[config.mk]
export PLATFORM = asap7
export DESIGN_NAME = pipe_skid_reg_flat
export DESIGN_NICKNAME = d
export VERILOG_FILES = /design/src/rtl/cpu_types_pkg.sv /design/src/rtl/pipe_pkg.sv /design/src/rtl/pipe_skid_reg_if.sv /design/src/rtl/sat_counter.sv /design/src/rtl/pipe_skid_reg.sv /design/src/flat_wrapper.sv
export SDC_FILE = /design/constraint.sdc
export NUM_CORES = 1
export LEC_CHECK = 0
export BUFFER_PORTS_ARGS = -buffer_cell BUFx3_ASAP7_75t_R
export CAP_MARGIN = 15
export CORE_MARGIN = 1
export CORE_UTILIZATION = 56
export CORNER = BC
export CTS_BUF_LIST = BUFx16f_ASAP7_75t_R
export DETAILED_ROUTE_END_ITERATION = 10
export GPL_TIMING_DRIVEN = 0
export PLACE_DENSITY_LB_ADDON = 0.08
export SYNTH_ARGS = -nofsm -noshare
export SYNTH_HDL_FRONTEND = slang
export SYNTH_SLANG_ARGS = --single-unit
[constraint.sdc]
# times in ps, capacitances in fF
create_clock -name CLK -period 220 [get_ports CLK]
set_input_delay 33 -clock CLK [delete_from_list [all_inputs] [get_ports CLK]]
set_output_delay 33 -clock CLK [all_outputs]
set_load 3 [all_outputs]
[src/rtl/cpu_types_pkg.sv]
// Core-wide scalar types shared by
// all pipeline bundles.
package cpu_types_pkg;

  localparam int XLEN = 32;

  typedef logic [XLEN-1:0] word_t;

endpackage

[src/rtl/pipe_pkg.sv]
// Stage-boundary bundles, their widths
// and the stage register state type.
package pipe_pkg;

  import cpu_types_pkg::*;

  typedef enum logic [1:0] {
    EMPTY = 2'd0,
    ONE   = 2'd1,
    FULL  = 2'd2
  } pipe_state_t;

  typedef struct packed {
    word_t pc;
    word_t instr;
  } ifid_t;

  typedef struct packed {
    word_t      pc;
    word_t      rs1_val;
    word_t      rs2_val;
    word_t      imm;
    logic [4:0] rd;
    logic [3:0] alu_op;
    logic       mem_rd;
    logic       mem_wr;
    logic       reg_wr;
  } idex_t;

  typedef struct packed {
    word_t      alu_res;
    word_t      store_val;
    logic [4:0] rd;
    logic       mem_rd;
    logic       mem_wr;
    logic       reg_wr;
  } exmem_t;

  typedef struct packed {
    word_t      wb_val;
    logic [4:0] rd;
    logic       reg_wr;
  } memwb_t;

  localparam int IFID_W  = $bits(ifid_t);
  localparam int IDEX_W  = $bits(idex_t);
  localparam int EXMEM_W = $bits(exmem_t);
  localparam int MEMWB_W = $bits(memwb_t);

  // Held-entry count for a given state.
  function automatic logic [1:0] occ_of(
    pipe_state_t s
  );
    logic [1:0] n;
    n = 2'd0;
    unique case (s)
      EMPTY:   n = 2'd0;
      ONE:     n = 2'd1;
      FULL:    n = 2'd2;
      default: n = 2'd0;
    endcase
    return n;
  endfunction

endpackage

[src/rtl/pipe_skid_reg_if.sv]
// Upstream and downstream valid/ready
// links of one stage register.
interface pipe_skid_reg_if #(
  parameter int DATA_W = 64
);

  logic              in_valid;
  logic              in_ready;
  logic [DATA_W-1:0] in_data;
  logic              out_valid;
  logic              out_ready;
  logic [DATA_W-1:0] out_data;

  modport master (
    output in_valid,
    output in_data,
    input  in_ready,
    input  out_valid,
    input  out_data,
    output out_ready
  );

  modport slave (
    input  in_valid,
    input  in_data,
    output in_ready,
    output out_valid,
    output out_data,
    input  out_ready
  );

endinterface

[src/rtl/sat_counter.sv]
// Saturating event counter with
// synchronous clear over increment.
module sat_counter #(
  parameter int W = 32
) (
  input  logic         clk,
  input  logic         rst_n,
  input  logic         clr,
  input  logic         inc,
  output logic [W-1:0] count
);

  localparam logic [W-1:0] STEP = W'(1);
  localparam logic [W-1:0] TOP  = '1;

  // Clear wins; stop at all-ones, never wrap.
  always_ff @(posedge clk) begin
    if (!rst_n) begin
      count <= '0;
    end else if (clr) begin
      count <= '0;
    end else if (inc && count != TOP) begin
      count <= count + STEP;
    end
  end

endmodule

[src/rtl/pipe_skid_reg.sv]
// Generic stage register: valid/ready,
// flush to bubble, optional 2-deep skid.
module pipe_skid_reg
  import pipe_pkg::*;
#(
  parameter int              DATA_W = 64,
  parameter bit              SKID   = 1'b1,
  parameter logic [DATA_W-1:0] BUBBLE = '0,
  parameter int              CNT_W  = 32
) (
  input  logic               CLK,
  input  logic               nRST,
  input  logic               flush,
  input  logic               cnt_clr,
  pipe_skid_reg_if.slave     bus,
  output logic [1:0]         occupancy,
  output logic [CNT_W-1:0]   stall_cnt
);

  pipe_state_t       state_q;
  pipe_state_t       state_d;
  logic [DATA_W-1:0] main_q;
  logic [DATA_W-1:0] main_d;
  logic [DATA_W-1:0] skid_q;
  logic [DATA_W-1:0] skid_d;
  logic              rdy;
  logic              in_fire;
  logic              out_fire;
  logic              stall;

  // Skid mode keeps ready off the
  // downstream path; pass mode forwards it.
  always_comb begin
    rdy = 1'b0;
    if (SKID) begin
      rdy = (state_q != FULL);
    end else begin
      rdy = (state_q == EMPTY) | bus.out_ready;
    end
  end

  assign bus.in_ready  = nRST & rdy;
  assign bus.out_valid = (state_q != EMPTY);
  assign bus.out_data  = main_q;
  assign occupancy     = occ_of(state_q);

  assign in_fire  = bus.in_valid & bus.in_ready;
  assign out_fire = bus.out_valid & bus.out_ready;
  assign stall    = bus.in_valid & ~bus.in_ready
                  & ~flush & nRST;

  // Next state and payload moves; flush
  // drops everything, including in_fire.
  always_comb begin
    state_d = state_q;
    main_d  = main_q;
    skid_d  = skid_q;
    if (flush) begin
      state_d = EMPTY;
      main_d  = BUBBLE;
      skid_d  = BUBBLE;
    end else begin
      unique case (state_q)
        EMPTY: begin
          if (in_fire) begin
            state_d = ONE;
            main_d  = bus.in_data;
          end
        end
        ONE: begin
          unique case (1'b1)
            (in_fire && out_fire): begin
              main_d = bus.in_data;
            end
            (in_fire && !out_fire && SKID): begin
              state_d = FULL;
              skid_d  = bus.in_data;
            end
            (!in_fire && out_fire): begin
              state_d = EMPTY;
              main_d  = BUBBLE;
            end
            default: begin
              state_d = state_q;
            end
          endcase
        end
        FULL: begin
          if (out_fire) begin
            state_d = ONE;
            main_d  = skid_q;
            skid_d  = BUBBLE;
          end
        end
        default: begin
          state_d = EMPTY;
          main_d  = BUBBLE;
          skid_d  = BUBBLE;
        end
      endcase
    end
  end

  // State and payload registers.
  always_ff @(posedge CLK) begin
    if (!nRST) begin
      state_q <= EMPTY;
      main_q  <= BUBBLE;
      skid_q  <= BUBBLE;
    end else begin
      state_q <= state_d;
      main_q  <= main_d;
      skid_q  <= skid_d;
    end
  end

  sat_counter #(
    .W (CNT_W)
  ) u_stall_cnt (
    .clk   (CLK),
    .rst_n (nRST),
    .clr   (cnt_clr),
    .inc   (stall),
    .count (stall_cnt)
  );

endmodule

[src/flat_wrapper.sv]
// flat-port wrapper written by rule: the top's interface ports become plain ports
module pipe_skid_reg_flat import pipe_pkg::*;
#(
  parameter int              DATA_W = 64,
  parameter bit              SKID   = 1'b1,
  parameter logic [DATA_W-1:0] BUBBLE = '0,
  parameter int              CNT_W  = 32
)
  (CLK, nRST, flush, cnt_clr, occupancy, stall_cnt, bus_in_valid, bus_in_data, bus_in_ready, bus_out_valid, bus_out_data, bus_out_ready);
  pipe_skid_reg_if #(.DATA_W(DATA_W)) bus_i ();
  input  logic CLK;
  input  logic nRST;
  input  logic flush;
  input  logic cnt_clr;
  output logic [1:0] occupancy;
  output logic [CNT_W-1:0] stall_cnt;
  input wire logic [$bits(bus_i.in_valid)-1:0] bus_in_valid;
  input wire logic [$bits(bus_i.in_data)-1:0] bus_in_data;
  output wire logic [$bits(bus_i.in_ready)-1:0] bus_in_ready;
  output wire logic [$bits(bus_i.out_valid)-1:0] bus_out_valid;
  output wire logic [$bits(bus_i.out_data)-1:0] bus_out_data;
  input wire logic [$bits(bus_i.out_ready)-1:0] bus_out_ready;
  assign bus_i.in_valid = bus_in_valid;
  assign bus_i.in_data = bus_in_data;
  assign bus_in_ready = bus_i.in_ready;
  assign bus_out_valid = bus_i.out_valid;
  assign bus_out_data = bus_i.out_data;
  assign bus_i.out_ready = bus_out_ready;
  pipe_skid_reg #(.DATA_W(DATA_W), .SKID(SKID), .BUBBLE(BUBBLE), .CNT_W(CNT_W)) u_core (.CLK(CLK), .nRST(nRST), .flush(flush), .cnt_clr(cnt_clr), .bus(bus_i), .occupancy(occupancy), .stall_cnt(stall_cnt));
endmodule
==> run_results.csv, run 1 <==
group,metric,value,unit
layout,diodes,0,
pwr,leakagePower,88.63,nW
synth,synth_nets,944,
routing,via_per_inst,7.387,
routing,ant_nets,0,
synth,synth_compound_area_share,27.87,%
clock_tree,cts_made_buffers,17,
min_path,hp-class,"primary input to flip-flop",
placed_design,dp_cells,1143,
routing,route.m3.wl,1.097,mm
worst_setup_path,r2r-start,"u_core.u_stall_cnt.count[9]",
routing,wl,2.414,mm
worst_setup_path,crit_required,260,ps
pwr,peakVddDrop,9.259,mV
floorplan,fp.dieH,16.05,um
sta,hold_ws,1.563,ps
synth,yosys_warnings,1,
grt,grt_max_degree,17,
sta,min_period,216.5,ps
placed_design,place.gp.congestion,0.5859,
floorplan,rows,51,
sta,grt_setup_unrepaired,"no",
grt,grt_pass1_wl,3.856,mm
floorplan,start_util,57.43,%
worst_setup_path,arrival,257,ps
pwr,power_density,20790,nW/um2
layout,fillCellCount,1022,
routing,route.m4.wl,240,um
run_status,status,"complete, no violations",
synth,synth_comb_area_leader,"compound AO/OA/AOI/OAI gates",
synth,ys_ff_latch,162,
clock_tree,htreeDepth,4,
routing,drtIter0Drc,274,
routing,drcViolationCount,0,
min_path,hp-start,"bus_in_data[48]",
placed_design,place_hpwl,1.763,mm
synth,synthAdderAreaFrac,0,%
floorplan,dieArea,257.7,um2
worst_setup_path,cp.buffers_inverters,2,
synth,synthSimpleGateAreaFrac,17.74,%
sta,setup_ws,3.482,ps
sta,slew_headroom,82.22,%
worst_setup_path,critical_path.top_delay_family,"simple AND/OR/NAND/NOR gates",
clock_tree,cts_tree,"done",
flow_run,drv_cap,0,
worst_setup_path,worstReg2RegEnd,"u_core.u_stall_cnt.count[18]",
routing,m2_length,965,um
clock_tree,clk_latency,53,ps
layout,final_cells,1177,
layout,final_core_util,70.73,%
synth,yosysSeqAreaShare,42.71,%
grt,grt-ovfl-total,0,
synth,syn_area_per_cell,0.1265,um2
placed_design,pre_cts_slack,1.544,ps
synth,ys_types,29,
sta,tns,0,ps
layout,syn_to_final_growth,23.16,%
floorplan,die_w,16.05,um
routing,via_count,8694,
min_path,hold_depth,3,
synth,netlist_area,110.6,um2
synth,synth_cells,874,
worst_setup_path,cp_cell_sequence,"OR4x2 -> NOR3x1 -> AO31x2 -> BUFx6f -> BUFx2 -> OA211x2",
sta,max_freq,4619,MHz
routing,first_pass_iters,4,
sta,worst_pin_slew,56.88,ps
sta,finalSetupViolCount,0,
min_path,worstHoldEndpoint,"u_core.skid_q[48]",
layout,nets,1132,
routing,routedWlPerCell,2.051,um
clock_tree,cts_max_path_buffers,2,
grt,grt_pass1_vias,7915,
worst_setup_path,start_kind,"flip-flop",
clock_tree,clkTransAtPathRegs,14,ps
worst_setup_path,crit_slowest_cell,"DFFHQNx1",
worst_setup_path,cp_max_fo,10,
worst_setup_path,cp_slowest_stage_delay,48,ps
worst_setup_path,worst-setup-path-type,"flip-flop to flip-flop",
worst_setup_path,r2r_slack,3,ps
floorplan,io_pins,170,
clock_tree,cts_sinks,162,
sta,slew_viol_final,0,
clock_tree,root_buffer,"BUFx16f",
grt,grt.total_usage,11.30,%
floorplan,core-area,192.6,um2
synth,synth-xor-area-share,0,%
layout,drive_gt1_share,41.86,%
sta,hold_viol,0,
placed_design,io_buffers,167,
worst_setup_path,r2r_cells,6,
sta,finClkSkew,12.17,ps
sta,fin_crit_sh,98.42,%
worst_setup_path,endpoint_kind,"flip-flop",
report_power, final:
part           internal [mW]  switching [mW]  total, mW
registers               1.14         0.00693       1.15
logic                  0.125           0.140      0.265
clock network          0.896           0.520       1.42
how the worst max path moves through the flow:
stage                     slack (ps)  cells past startpoint                      endpoint                   startpoint
after floorplan                   17                      8  u_core.u_stall_cnt.count[15]  u_core.u_stall_cnt.count[3]
after global placement             4                      6       u_core.bus.out_data[20]            u_core.state_q[0]
after detailed placement           2                      6       u_core.bus.out_data[50]            u_core.state_q[0]
after CTS                          2                      6                  bus_in_ready            u_core.state_q[1]
after global routing             0.6                      6  u_core.u_stall_cnt.count[17]  u_core.u_stall_cnt.count[9]
final                              3                      6  u_core.u_stall_cnt.count[18]  u_core.u_stall_cnt.count[9]
final cells by class:
type	count	area (um2)	area share, %
Inverter	170	7.480	5.491
Tap cell	102	2.974	2.183
Multi-Input combinational cell	470	50.52	37.09
Sequential cell	162	47.25	34.69
Buffer	70	5.453	4.003
Clock buffer	21	6.736	4.945
Clock inverter	11	0.8456	0.6208
Timing Repair Buffer	171	14.96	10.98
routing by layer:
metal,track usage (%),up-vias,share of wire (%)
M5,4.018,0,4.6
M6,0,0,0
M7,0,-,0
M2,26.62,4600,40
M3,21.14,583,45
M4,3.705,121,9.9
M1,-,3390,-
cells in the mapped netlist:
cell type	count	area, um2
INVx1	170	7.436
DFFHQNx1	162	47.24
AND3x1	78	6.823
OA211x2	77	8.981
OA21x2	75	7.655
NOR2x1	70	6.124
BUFx2	68	4.957
AO221x1	64	9.331
OR3x1	20	1.750
OAI21x1	19	2.216
OR4x1	11	1.123
AND2x2	8	0.6998
AO21x1	8	0.6998
OR2x2	8	0.6998
NAND2x1	5	0.4374
OR5x1	5	0.5832
NOR3x1	4	0.6415
AND4x1	3	0.3062
BUFx6f	3	0.4374
AND5x1	2	0.2333
AO31x2	2	0.4666
AOI211x1	2	0.3499
AOI21x1	2	0.2333
OA31x2	2	0.4374
OR3x2	2	0.2041
AO22x1	1	0.1312
AO32x1	1	0.1166
AOI221x1	1	0.2041
BUFx3	1	0.08748
logic make-up after synthesis:
kind of cell	count (synthesis)
compound gates	254
buf+inv	242
simple gates	216
flops	162
through the flow:
step                      area, um2  total power [mW]
after floorplan               110.6             1.348
after global placement        128.2             1.447
after detailed placement      128.2             1.447
after CTS                     135.9             2.835
after global routing          136.2             2.886
final                         136.2             2.832
placed cells by master (no fill, tap or decap), types with 2 or more instances in the layout:
| cell type | n |
|---|---|
| NOR2x1 | 70 |
| INVx1 | 169 |
| AND5x1 | 2 |
| INVx3 | 3 |
| AO21x1 | 8 |
| OA31x2 | 2 |
| BUFx2 | 64 |
| AND4x1 | 3 |
| OR2x2 | 8 |
| AOI211x1 | 2 |
| AO221x1 | 64 |
| INVx5 | 3 |
| OA211x2 | 77 |
| OR3x1 | 20 |
| BUFx3 | 172 |
| BUFx6f | 4 |
| AND3x1 | 78 |
| OA21x2 | 75 |
| AOI21x1 | 2 |
| OR4x1 | 10 |
| NAND2x1 | 5 |
| OR3x2 | 2 |
| OR5x1 | 5 |
| AND2x2 | 7 |
| AO31x2 | 2 |
| NOR3x1 | 4 |
| DFFHQNx1 | 161 |
| OAI21x1 | 19 |
| BUFx16f | 21 |
| INVx2 | 5 |
sequential cells by signal, summed over array words and instances, names as in the netlist:
name                      flops
u_core.bus.out_data          64
u_core.skid_q                64
u_core.state_q                2
u_core.u_stall_cnt.count     32
repair_timing:
item                                    in CTS  in global routing
hold buffers                                 0                  0
setup buffers                                1                  3
endpoints found under the setup margin       3                  9
resized for setup                            6                  4
tightest hold or removal path, delay by kind of cell:
kind	cells	cell delay, ps
AOI/OAI and AO/OA	1	15
buffers and inverters	1	10
and+or+nand+nor	1	10
Note: power is estimated with default switching activity, not from simulation.
==> inputs of run 2 (changes only) <==
--- a/config.mk
+++ b/config.mk
@@ -5,10 +5,11 @@
 export SDC_FILE = /design/constraint.sdc
 export NUM_CORES = 1
 export LEC_CHECK = 0
+export ABC_AREA = 1
 export BUFFER_PORTS_ARGS = -buffer_cell BUFx3_ASAP7_75t_R
 export CAP_MARGIN = 15
 export CORE_MARGIN = 1
-export CORE_UTILIZATION = 56
+export CORE_UTILIZATION = 58
 export CORNER = BC
 export CTS_BUF_LIST = BUFx16f_ASAP7_75t_R
 export DETAILED_ROUTE_END_ITERATION = 10
==> run 2 against run 1 <==
  * Final area increased by 25%
  * Setup slack got worse by 3.1 ps
  * Combinational power increased by 43%
  * Non-clock buffer count increased by 84
  * Power increased by 3.5%
  * Final cell count increased by 32%
  * Clock-buffer cell count decreased by 2
  * Critical path type unchanged
  * Area after synthesis increased by 24%
  * Critical endpoint is now u_core.u_stall_cnt.count[26]
==> run_results.csv, run 2 <==
group,metric,value,unit
sta,worst_pin_slew,81.76,ps
routing,routedWlPerCell,1.885,um
worst_setup_path,cp_max_fo,10,
synth,yosys_warnings,1,
synth,synth_ff_type,"DFFHQNx1",
placed_design,dp_cells,1449,
layout,drive_gt1_share,33.08,%
floorplan,dieArea,302.8,um2
grt,grt.total_usage,11.87,%
sta,slew_viol_final,0,
pwr,power_density,17220,nW/um2
floorplan,core-area,231.9,um2
grt,grt_pass1_vias,10104,
synth,netlist_area,137.6,um2
sta,fin_crit_sh,99.83,%
sta,grt_setup_unrepaired,"yes",
grt,grt-ovfl-total,0,
floorplan,start_util,59.34,%
worst_setup_path,worst-setup-path-type,"flip-flop to flip-flop",
clock_tree,root_buffer,"BUFx16f",
worst_setup_path,arrival,251,ps
worst_setup_path,endpoint_kind,"flip-flop",
sta,slew_headroom,74.45,%
synth,synth_cells,1168,
clock_tree,clk_latency,49,ps
floorplan,io_pins,170,
run_status,status,"complete, no violations",
routing,drtIter0Drc,101,
pwr,fin_total_pwr,2.932,mW
synth,syn_area_per_cell,0.1178,um2
synth,synth_area_leaders,"DFFHQNx1, AOI21x1, NAND2x1",
synth,synth_nets,1238,
synth,yosysSeqAreaShare,34.33,%
synth,ys_ff_latch,162,
clock_tree,clkTransAtPathRegs,10,ps
routing,ant_nets,0,
layout,nets,1499,
clock_tree,cts_made_buffers,17,
sta,min_period,219.6,ps
sta,hold_ws,2.937,ps
layout,fillCellCount,1263,
clock_tree,cts_max_path_buffers,2,
routing,wl,2.930,mm
synth,async_flop_share,0,%
worst_setup_path,start_kind,"flip-flop",
placed_design,pre_cts_slack,-16.30,ps
placed_design,place.gp.congestion,0.5798,
synth,yosysMostFrequentCell,"INVx1",
routing,via_per_inst,6.770,
synth,synthTopCellsByCount,"INVx1, NAND2x1, DFFHQNx1, AOI21x1, OAI21x1",
floorplan,fp.dieH,17.40,um
min_path,hp-class,"primary input to flip-flop",
sta,finClkSkew,6.232,ps
sta,finalSetupViolCount,0,
layout,final_cells,1554,
sta,hold_viol,0,
layout,syn_to_final_growth,23.77,%
pwr,leakagePower,109.8,nW
pwr,peakVddDrop,10.14,mV
floorplan,rows,56,
sta,max_freq,4553,MHz
routing,first_pass_iters,4,
synth,ys_types,26,
floorplan,die_w,17.40,um
synth,synth.top_cell.area_share,34.33,%
layout,final_common_cell,"BUFx3",
placed_design,place_hpwl,2.135,mm
routing,drcViolationCount,0,
sta,setup_ws,0.3764,ps
grt,grt_pass1_wl,4.716,mm
layout,fin_area,170.3,um2
clock_tree,cts_tree,"done",
clock_tree,htreeDepth,4,
flow_run,drv_cap,0,
grt,grt_max_degree,17,
placed_design,io_buffers,169,
clock_tree,cts_sinks,162,
routing,via_count,10521,
layout,layout_common_cells,"BUFx3, INVx1, NAND2x1",
worst_setup_path,crit_required,252,ps
placed_design,placed_area,155.7,um2
layout,diodes,0,
synth,netlist.top_cell.by_area,"DFFHQNx1",
-- run 2: cell types whose count changed after synthesis, sizes merged, moves of 13 or more --
cell / before / now
NAND2: 5 / 173
AOI21: 2 / 158
OA211: 77 / 0
OAI21: 19 / 94
AO221: 64 / 0
AO21: 8 / 71
OR3: 22 / 0
XOR2: 0 / 13
-- run 2: cell families (layout without fill, tap and decap cells) --
group / after synthesis / after routing / synth area share [%]
flip-flops: 162 / 162 / 34.33
AND/OR/NAND/NOR: 334 / 334 / 22.35
buffers and inverters: 265 / 539 / 10.56
XOR/XNOR: 13 / 13 / 1.515
AO/OA/AOI/OAI: 394 / 394 / 31.25
-- run 2: routing by layer --
metal  wire length (um)  GRT usage [%]
M6                    0              0
M5                   95          2.861
M2                 1079          26.75
M4                  287          3.464
M3                 1466          24.61
M7                    0              0
-- run 2: path summary, 6_finish.rpt --
kind | cells after the start | start | to | slack (ps)
setup reg to reg | 9 | u_core.u_stall_cnt.count[5] | u_core.u_stall_cnt.count[26] | 0.4
hold reg to reg | 1 | u_core.u_stall_cnt.count[11] | u_core.u_stall_cnt.count[11] | 44
hold / removal | 3 | bus_in_data[32] | u_core.bus.out_data[32] | 3
setup / recovery | 9 | u_core.u_stall_cnt.count[5] | u_core.u_stall_cnt.count[26] | 0.4
-- run 2: what timing repair did --
item | CTS | global route
hold endpoints to repair | 50 | 9
hold buffers | 50 | 9
setup buffers | 7 | 7
setup endpoints to repair | 144 | 127
gates resized for setup | 11 | 17
pin swaps | 4 | 2
-- run 2: through the flow --
stage	setup TNS [ps]	utilization (%)
final	0	73.45
after detailed placement	-877.4	67.13
after CTS	0	72.67
after global placement	-684.1	67.13
after floorplan	0	-
after global routing	-28.04	73.45
-- run 2: cell type report --
type | count | area (um2) | share of cell area, %
multi-input cells | 741 | 76.15 | 44.71
clock buffers | 19 | 6.094 | 3.578
repair buffers | 242 | 20.48 | 12.03
well taps | 112 | 3.266 | 1.918
plain buffers | 83 | 6.911 | 4.058
flip-flops and latches | 162 | 47.33 | 27.79
inverters | 182 | 8.077 | 4.743
clock inverters | 13 | 1.997 | 1.173
-- run 2: worst max-delay path, stage by stage (launching register included) --
cell and delay (ps):
DFFHQNx1 49, NOR2x1 18, NAND2x1 17, NOR2x2 15, NAND2x2 18, NOR2x2 15, AOI21x1 19, BUFx6f 19
OAI21x1 12, AOI21x1 10
-- run 2: power breakdown --
| group | total (mW) | switching (mW) | internal [mW] |
|---|---|---|---|
| Combinational | 0.380 | 0.208 | 0.172 |
| Clock | 1.40 | 0.567 | 0.834 |
| Sequential | 1.15 | 0.0112 | 1.14 |
